`config.mk`:
```
export PLATFORM = ihp-sg13g2
export DESIGN_NAME = final_adder_arb
export DESIGN_NICKNAME = d
export VERILOG_FILES = /design/src/rtl/final_adder_pkg.sv /design/src/rtl/final_adder.sv /design/src/rtl/final_adder_arb_rr_pick.sv /design/src/rtl/final_adder_arb.sv
export SDC_FILE = /design/constraint.sdc
export NUM_CORES = 1
export LEC_CHECK = 0
export ABC_AREA = 1
export BUFFER_PORTS_ARGS = -buffer_cell sg13g2_buf_2
export CAP_MARGIN = 20
export CORE_AREA = 18 18 81 84
export DETAILED_ROUTE_END_ITERATION = 10
export DIE_AREA = 0 0 99 102
export HOLD_SLACK_MARGIN = 0.06
export PLACE_DENSITY = 0.82
export SYNTH_ARGS = -nofsm -noshare
export SYNTH_HDL_FRONTEND = slang
export SYNTH_SLANG_ARGS = --single-unit
```
`constraint.sdc`:
```
create_clock -name clk -period 3.1 [get_ports clk]
set_input_delay 0.62 -clock clk [delete_from_list [all_inputs] [get_ports clk]]
set_output_delay 0.62 -clock clk [all_outputs]
set_load 0.02 [all_outputs]
```
`src/rtl/final_adder_pkg.sv`:
```
// Shared widths, types and result-register states for the final adder arbiter.
// Imported by the arbiter top and its sub-modules.
package final_adder_pkg;
    localparam int W     = 10;
    localparam int N_REQ = 2;
    localparam int ID_W  = $clog2(N_REQ);

    typedef logic [W-1:0]    word_t;
    typedef logic [ID_W-1:0] id_t;

    typedef enum logic {
        EMPTY = 1'b0,
        FULL  = 1'b1
    } rsp_state_t;
endpackage

```
`src/rtl/final_adder.sv`:
```
// Carry-propagate stage of the Wallace 5x5 multiplier: sum = (a + b) mod 2^W.
// Ports: a, b operands; sum result, carry-out discarded.
module final_adder #(
    parameter int W = 10
) (
    input  logic [W-1:0] a,
    input  logic [W-1:0] b,
    output logic [W-1:0] sum
);
    assign sum = a + b;
endmodule

```
`src/rtl/final_adder_arb_rr_pick.sv`:
```
// Round-robin priority search: first set req_valid bit at or after ptr.
// Ports: req_valid, ptr in; gnt winning index, any = some request valid.
module rr_pick #(
    parameter int N_REQ = 2,
    parameter int ID_W  = $clog2(N_REQ)
) (
    input  logic [N_REQ-1:0] req_valid,
    input  logic [ID_W-1:0]  ptr,
    output logic [ID_W-1:0]  gnt,
    output logic             any
);
    int idx;

    // Walk offsets from farthest to nearest so the nearest hit wins.
    always_comb begin
        gnt = '0;
        any = 1'b0;
        idx = 0;
        for (int i = N_REQ - 1; i >= 0; i--) begin
            idx = int'(ptr) + i;
            if (idx >= N_REQ) idx = idx - N_REQ;
            if (req_valid[idx[ID_W-1:0]]) begin
                gnt = idx[ID_W-1:0];
                any = 1'b1;
            end
        end
    end
endmodule

```
`src/rtl/final_adder_arb.sv`:
```
// Round-robin share of one final_adder among N_REQ requesters; registered sum
// and requester id on a valid/ready response channel.
// Ports: clk, rst_n; req_valid/req_ready/req_a/req_b per requester (flattened);
// rsp_valid/rsp_ready/rsp_id/rsp_sum response.
module final_adder_arb
    import final_adder_pkg::*;
#(
    parameter int W     = final_adder_pkg::W,
    parameter int N_REQ = final_adder_pkg::N_REQ,
    parameter int ID_W  = $clog2(N_REQ)
) (
    input  logic               clk,
    input  logic               rst_n,
    input  logic [N_REQ-1:0]   req_valid,
    output logic [N_REQ-1:0]   req_ready,
    input  logic [N_REQ*W-1:0] req_a,
    input  logic [N_REQ*W-1:0] req_b,
    output logic               rsp_valid,
    input  logic               rsp_ready,
    output logic [ID_W-1:0]    rsp_id,
    output logic [W-1:0]       rsp_sum
);
    rsp_state_t      state, state_nx;
    logic [ID_W-1:0] ptr;
    logic [ID_W-1:0] gnt;
    logic            any;
    logic            slot_free;
    logic            accept;
    logic [W-1:0]    a_arr [N_REQ];
    logic [W-1:0]    b_arr [N_REQ];
    logic [W-1:0]    add_sum;

    rr_pick #(
        .N_REQ (N_REQ),
        .ID_W  (ID_W)
    ) u_pick (
        .req_valid (req_valid),
        .ptr       (ptr),
        .gnt       (gnt),
        .any       (any)
    );

    always_comb begin
        for (int i = 0; i < N_REQ; i++) begin
            a_arr[i] = req_a[i*W +: W];
            b_arr[i] = req_b[i*W +: W];
        end
    end

    final_adder #(
        .W (W)
    ) u_add (
        .a   (a_arr[gnt]),
        .b   (b_arr[gnt]),
        .sum (add_sum)
    );

    assign rsp_valid = (state == FULL);
    assign slot_free = !rsp_valid || rsp_ready;
    // any implies req_valid[gnt], so a grant with a free slot is an accept.
    assign accept    = any && slot_free;

    always_comb begin
        req_ready = '0;
        if (accept) req_ready[gnt] = 1'b1;
    end

    always_comb begin
        state_nx = state;
        if (accept)         state_nx = FULL;
        else if (rsp_ready) state_nx = EMPTY;
    end

    always_ff @(posedge clk or negedge rst_n) begin
        if (!rst_n) begin
            state   <= EMPTY;
            rsp_sum <= '0;
            rsp_id  <= '0;
            ptr     <= '0;
        end else begin
            state <= state_nx;
            if (accept) begin
                rsp_sum <= add_sum;
                rsp_id  <= gnt;
                ptr     <= (gnt == ID_W'(N_REQ - 1)) ? '0 : gnt + 1'b1;
            end
        end
    end
endmodule

```
==> summary.log, run 1 <==
qor: status.run_status finished clean
qor: die.tap-cell-count 0
qor: pwr.power_leakage 110 nW
qor: hold_path.worst_hold_check_path_type flop to flop
qor: timing.grt_setup_unrepaired false
qor: clock_tree.cts.reportedPaths.clkPinSlew 0.07 ns
qor: critical_path.critPathMaxStageDelay 0.21 ns
qor: die.chipWidth 99 um
qor: global_route.first_global_vias 1,074
qor: cells_and_area.n_antenna_cell 0
qor: die.std_cell_rows 17
qor: logic_synthesis.synth.ff_latch_count 13
qor: critical_path.timing.critical_path.fanout_max 8
qor: logic_synthesis.synth_largest_area_cell sg13g2_dfrbpq_1
qor: die.top_level_ports 59
qor: clock_tree.post-cts-setup-buffer-count 0
qor: clock_tree.cts_hold_repair.buffers 0
qor: critical_path.critical_path_buffer_and_inverter_count 4
qor: route.viasPerCell 5.09
qor: clock_tree.tritoncts built
qor: route.post-route-drc-count 0
qor: critical_path.slowest_stage sg13g2_mux2_1
qor: clock_tree.cts_resized 0
qor: critical_path.endpoint_kind flop
qor: route.drt-total-wl 4050 um
qor: critical_path.crit_top_cell sg13g2_nand2_2
qor: logic_synthesis.ys_types 21
qor: critical_path.cp.required 3.16 ns
qor: clock_tree.cts.htree.levels 1
qor: logic_synthesis.syn_area 1900 um^2
qor: cells_and_area.syn_to_final_growth 28.8%
qor: timing.fin_hold_ws 0.310 ns
qor: logic_synthesis.postSynthNetCount 182
qor: critical_path.worst_path_dominant_cell_family simple AND/OR/NAND/NOR gates
qor: cells_and_area.design.final.nets 247
qor: global_route.grt_overflow_total 0
qor: cells_and_area.layout-drive-gt1-share 39.3%
qor: timing.setup_tns_final 0 ns
qor: timing.setup_viol 0
qor: route.antenna_left 0
qor: logic_synthesis.synthesis.instances 137
qor: clock_tree.clockBufferDepth 2
qor: timing.final.setup_skew 0.00525 ns
qor: pwr.peakVddDrop 3.57 mV
qor: run.cap_viol_max_count 0
qor: critical_path.arrival 2.37 ns
qor: pwr.design_power_total 0.578 mW
qor: logic_synthesis.synthesized_area_divided_by_synthesized_cell_count 13.9 um^2
qor: route.drtIter0Drc 49
qor: timing.rel_slew_slack 90.2%
qor: global_route.grt_max_degree 9
qor: placed_design.hpwl 3560 um
qor: logic_synthesis.synth_warnings 1
qor: placed_design.routabilityCongestion 0.515
qor: timing.slew_viol_final 0
qor: global_route.grt_first_pass_wirelength 6430 um
qor: critical_path.timing.critical_path.cells buf_2, nand2_2, nand2_2, buf_1, buf_1, buf_1, mux2_1, xnor2_1, nand2_2, nand2_2, nand2_2, nand2_2, nand2_2, nand2_2, nand2_2, nand2_2, nand2_2, nand2_2, nand2_2, nand3_1, nand2_1
qor: timing.layout_worst_path_cycle_share 74.5%
qor: route.drt-wirelength-per-cell 20.1 um
qor: route.via_count 1,024
qor: cells_and_area.final_cell_mix 61 x sg13g2_buf_2, 16 x sg13g2_nand2_2, 15 x sg13g2_xnor2_1, 14 x sg13g2_nand2b_1, 14 x sg13g2_nand2_1
qor: clock_tree.worstSkewPairLatency 0.17 ns
qor: cells_and_area.final_common_cell sg13g2_buf_2
qor: die.design.die.area 10,100 um^2
qor: clock_tree.root_buffer_cell sg13g2_buf_2
qor: global_route.antenna_found_initial 0
qor: critical_path.worstSetupPathType input pin to flop
qor: die.die_h 102 um
qor: logic_synthesis.ys_seq_area_share 33.5%
qor: die.initial_standard_cell_utilization_of_the_core 47.4%
qor: clock_tree.tritoncts.num_buffers 3
qor: clock_tree.cts_sinks 13
qor: timing.worst_pin_slew 0.246 ns
qor: timing.period_needed 2.31 ns
qor: timing.fanout_violations 0
qor: timing.final_hold_viol_count 0
qor: die.core_area 4010 um^2
qor: critical_path.critical_path.startpoint_type input pin
qor: logic_synthesis.synthDominantCellAreaShare 33.5%
qor: timing.maxClockFrequency 0.433 GHz
qor: logic_synthesis.area_contributors_post_synth sg13g2_dfrbpq_1 33%, sg13g2_xnor2_1 11%, sg13g2_nand2_2 9.2%
qor: route.dr.pass1.iters 4
qor: global_route.global_route.usage.total 5.69%
qor: pwr.power_per_cell_area 236 nW/um^2
qor: placed_design.portBuffers 58
[cell usage after synthesis]
cell type / count
sg13g2_buf_2: 1
sg13g2_a21o_1: 3
sg13g2_buf_1: 2
sg13g2_nor2_1: 11
sg13g2_buf_4: 1
sg13g2_nor2b_1: 2
sg13g2_xor2_1: 3
sg13g2_nand2_1: 14
sg13g2_nand3_1: 6
sg13g2_nand2b_1: 14
sg13g2_o21ai_1: 9
sg13g2_a21oi_1: 10
sg13g2_nand2_2: 16
sg13g2_mux2_1: 6
sg13g2_inv_2: 1
sg13g2_buf_8: 1
sg13g2_dfrbpq_1: 13
sg13g2_a22oi_1: 1
sg13g2_nor2_2: 1
sg13g2_inv_1: 7
sg13g2_xnor2_1: 15
[cell families after synthesis]
family | count (synthesis) | synth area share, %
AOI/OAI and AO/OA | 23 | 11.6
and+or+nand+nor | 64 | 29.8
xor gates and xnor gates | 18 | 13.7
DFF | 13 | 33.5
muxes | 6 | 5.73
buffers and inverters | 13 | 5.63
[stage by stage]
stage / std cells / instance area [um^2] / setup slack (ns) / utilization, %
after floorplan: 137 / 1900 / 1.12 / -
after global placement: 197 / 2420 / 0.717 / 60.3
after detailed placement: 197 / 2420 / 0.613 / 60.3
after CTS: 201 / 2450 / 0.792 / 61.1
after global routing: 201 / 2450 / 0.638 / 61.1
final: 201 / 2450 / 0.791 / 61.1
[path summary, 6_finish.rpt]
kind,cells past startpoint,from,slack [ns],to
worst max-delay path,21,req_valid[0],0.79,rsp_sum[9]$_DFFE_PN0P_
worst min-delay path,2,rsp_sum[9]$_DFFE_PN0P_,0.31,rsp_sum[9]$_DFFE_PN0P_
worst max register to register,21,ptr$_DFFE_PN0P_,1.07,rsp_sum[9]$_DFFE_PN0P_
worst min register to register,2,rsp_sum[9]$_DFFE_PN0P_,0.31,rsp_sum[9]$_DFFE_PN0P_
max in group asynchronous,2,rst_n,2.15,rsp_sum[3]$_DFFE_PN0P_
min in group asynchronous,1,rst_n,0.68,rsp_sum[7]$_DFFE_PN0P_
[registers in the layout, indices dropped and copies added (netlist names)]
name and cells:
rsp_sum 10, rsp_id 1, ptr 1, rsp_valid 1
[worst register-to-register path, stage by stage (launching register included)]
cell	delay, ns
sg13g2_dfrbpq_1	0.21
sg13g2_inv_2	0.03
sg13g2_nand2_2	0.08
sg13g2_nand2_2	0.06
sg13g2_buf_1	0.14
sg13g2_buf_1	0.19
sg13g2_buf_1	0.19
sg13g2_mux2_1	0.21
sg13g2_xnor2_1	0.14
sg13g2_nand2_2	0.06
sg13g2_nand2_2	0.06
sg13g2_nand2_2	0.04
sg13g2_nand2_2	0.06
sg13g2_nand2_2	0.04
sg13g2_nand2_2	0.06
sg13g2_nand2_2	0.04
sg13g2_nand2_2	0.06
sg13g2_nand2_2	0.04
sg13g2_nand2_2	0.05
sg13g2_nand2_2	0.03
sg13g2_nand3_1	0.07
sg13g2_nand2_1	0.04
[report_power, final]
group	internal [mW]	switching [mW]	total [mW]
combinational	0.101	0.122	0.223
sequential	0.286	0.0157	0.302
clock	0.0204	0.0327	0.0532
total	0.408	0.170	0.578
[final cells by class]
class,instances,area (um^2)
flip-flops and latches,13,637
clock inverters,1,5.44
clock buffers,3,27.2
inverters,8,45.4
multi-input cells,111,1160
fillers,232,1560
repair buffers,65,577
[routing by layer]
layer	GRT usage [%]	routed length, um	vias up
Metal5	0	0	-
Metal4	0.141	92	0
Metal3	7.80	1430	21
Metal2	15.7	2520	429
Metal1	-	-	574
Power figures use the tool's default switching activity.
==> run 2: changes to the inputs <==
Settings changed: CORE_AREA 18 18 81 84 to not set, CORE_UTILIZATION set to 43, DIE_AREA 0 0 99 102 to not set, PLACE_DENSITY 0.82 to 0.77.
Clock period 3.1 ns to 2.1 ns, I/O delays scaled along.
==> summary.log, run 2 (synthesized netlist as in run 1, its figures left out) <==
qor: critical_path.critical_path.startpoint req_valid[0]
qor: timing.setup_viol 0
qor: clock_tree.worstSkewPairLatency 0.17 ns
qor: clock_tree.cts_resized 0
qor: timing.grt_setup_unrepaired false
qor: route.viasPerCell 5.14
qor: critical_path.worstSetupPathType input pin to flop
qor: pwr.design_power_total 0.863 mW
qor: die.std_cell_rows 17
qor: critical_path.endpoint_kind flop
qor: clock_tree.cts.reportedPaths.clkPinSlew 0.07 ns
qor: timing.final.setup_skew 0.000455 ns
qor: timing.rel_slew_slack 88.6%
qor: route.antenna_left 0
qor: critical_path.reg2reg_slack 0.33 ns
qor: die.tap-cell-count 0
qor: global_route.antenna_found_initial 0
qor: timing.final_hold_viol_count 0
qor: route.via_count 1,038
qor: timing.final_critical_path_setup_slack 0.263 ns
qor: timing.slew_viol_final 0
qor: timing.setup_tns_final 0 ns
qor: status.run_status finished clean
qor: run.cap_viol_max_count 0
qor: global_route.first_global_vias 1,073
qor: timing.fin_hold_ws 0.312 ns
qor: clock_tree.tritoncts.num_buffers 3
qor: die.core_area 4260 um^2
qor: timing.period_needed 1.84 ns
qor: cells_and_area.largest_register rsp_sum
qor: route.drt-wirelength-per-cell 20.5 um
qor: clock_tree.post-cts-setup-buffer-count 0
qor: global_route.global_route.usage.total 5.66%
qor: die.design.die.area 10,300 um^2
qor: critical_path.cp.required 2.16 ns
qor: timing.layout_worst_path_cycle_share 87.5%
qor: pwr.peakVddDrop 3.30 mV
qor: global_route.grt_max_degree 9
qor: cells_and_area.design.final.nets 248
qor: placed_design.hpwl 3680 um
qor: clock_tree.cts_sinks 13
qor: cells_and_area.largest_register_ffs 10
qor: cells_and_area.fin_util 58.1%
qor: cells_and_area.final_cell_mix 61 x sg13g2_buf_2, 16 x sg13g2_nand2_2, 15 x sg13g2_xnor2_1, 14 x sg13g2_nand2b_1, 14 x sg13g2_nand2_1
qor: die.die_h 102 um
qor: clock_tree.cts_hold_repair.buffers 0
qor: global_route.grt_first_pass_wirelength 6650 um
qor: placed_design.portBuffers 58
qor: route.drt-metal2-wl 2560 um
qor: global_route.grt_overflow_total 0
qor: clock_tree.tritoncts built
qor: critical_path.critical_path.startpoint_type input pin
qor: cells_and_area.n_antenna_cell 0
qor: cells_and_area.syn_to_final_growth 30.1%
qor: critical_path.arrival 1.90 ns
qor: die.initial_standard_cell_utilization_of_the_core 44.7%
qor: route.dr.pass1.iters 4
qor: pwr.power_leakage 124 nW
qor: timing.maxClockFrequency 0.544 GHz
qor: route.post-route-drc-count 0
qor: cells_and_area.final_common_cell sg13g2_buf_2
qor: critical_path.timing.critical_path.fanout_max 8
qor: route.wl_metal4 74 um
qor: timing.worst_pin_slew 0.286 ns
qor: critical_path.critical_path.endpoint rsp_sum[9]$_DFFE_PN0P_
qor: cells_and_area.layout-drive-gt1-share 39.6%
qor: hold_path.worst_hold_check_path_type flop to flop
qor: clock_tree.cts.htree.levels 1
qor: route.drt-total-wl 4130 um
qor: critical_path.worstRegToRegCells 23
qor: die.top_level_ports 59
qor: clock_tree.clockBufferDepth 2
qor: die.chipWidth 102 um
qor: critical_path.crit-reg2reg-launch ptr$_DFFE_PN0P_
qor: route.metal3RoutedLength 1500 um
qor: timing.fanout_violations 0
qor: placed_design.routabilityCongestion 0.514
qor: route.drtIter0Drc 50
qor: pwr.power_per_cell_area 349 nW/um^2
qor: placed_design.place_worst_setup_slack 0.0829 ns
qor: clock_tree.root_buffer_cell sg13g2_buf_2
qor: critical_path.reg_to_reg_endpoint rsp_sum[9]$_DFFE_PN0P_
-- run 2: changes by cell type in the layout (fill, tap and decap cells not counted), sizes merged --
| cell | before | now |
|---|---|---|
| buf | 68 | 69 |
-- run 2: how the worst min path moves through the flow --
stage / start / endpoint / cells past startpoint
floorplan: ptr$_DFFE_PN0P_ / ptr$_DFFE_PN0P_ / 1
global placement: rsp_sum[9]$_DFFE_PN0P_ / rsp_sum[9]$_DFFE_PN0P_ / 2
detailed placement: rsp_sum[0]$_DFFE_PN0P_ / rsp_sum[0]$_DFFE_PN0P_ / 2
CTS: rsp_sum[9]$_DFFE_PN0P_ / rsp_sum[9]$_DFFE_PN0P_ / 2
global route: rsp_sum[0]$_DFFE_PN0P_ / rsp_sum[0]$_DFFE_PN0P_ / 2
finish: rsp_sum[9]$_DFFE_PN0P_ / rsp_sum[9]$_DFFE_PN0P_ / 2
-- run 2: per-stage QoR --
stage / std cells / area (um^2)
floorplan: 137 / 1900
global placement: 198 / 2440
detailed placement: 198 / 2440
CTS: 202 / 2470
global route: 202 / 2470
finish: 202 / 2470
-- run 2: area by class of cell --
class,instances,area [um^2]
multi-input cells,111,1160
repair buffers,66,601
flip-flops and latches,13,637
clock inverters,1,5.44
clock buffers,3,27.2
fillers,253,1780
inverters,8,45.4
-- run 2: power breakdown --
| group | switching (mW) | internal, mW |
|---|---|---|
| logic | 0.184 | 0.153 |
| registers | 0.0250 | 0.422 |
| clock network | 0.0497 | 0.0302 |
-- run 2: critical path: stages --
cell,delay [ns]
sg13g2_buf_2,0.06
sg13g2_nand2_2,0.06
sg13g2_nand2_2,0.11
sg13g2_buf_8,0.11
sg13g2_o21ai_1,0.12
sg13g2_xnor2_1,0.13
sg13g2_nand2_1,0.07
sg13g2_nand2_2,0.06
sg13g2_nand2_2,0.04
sg13g2_nand2_2,0.06
sg13g2_nand2_2,0.04
sg13g2_nand2_2,0.06
sg13g2_nand2_2,0.04
sg13g2_nand2_2,0.06
sg13g2_nand2_2,0.04
sg13g2_nand2_2,0.07
sg13g2_nand2_2,0.04
sg13g2_nand2_2,0.06
sg13g2_nand2_2,0.04
sg13g2_nand2_2,0.06
sg13g2_nand2_2,0.03
sg13g2_nand3_1,0.07
sg13g2_nand2_1,0.04
-- run 2: routing by layer --
layer / track usage (%) / share of wire, % / vias to the layer above
Metal3: 7.36 / 36 / 19
Metal2: 16.6 / 62 / 438
Metal5: 0 / 0 / -
Metal1: - / - / 581
Metal4: 0 / 1.8 / 0
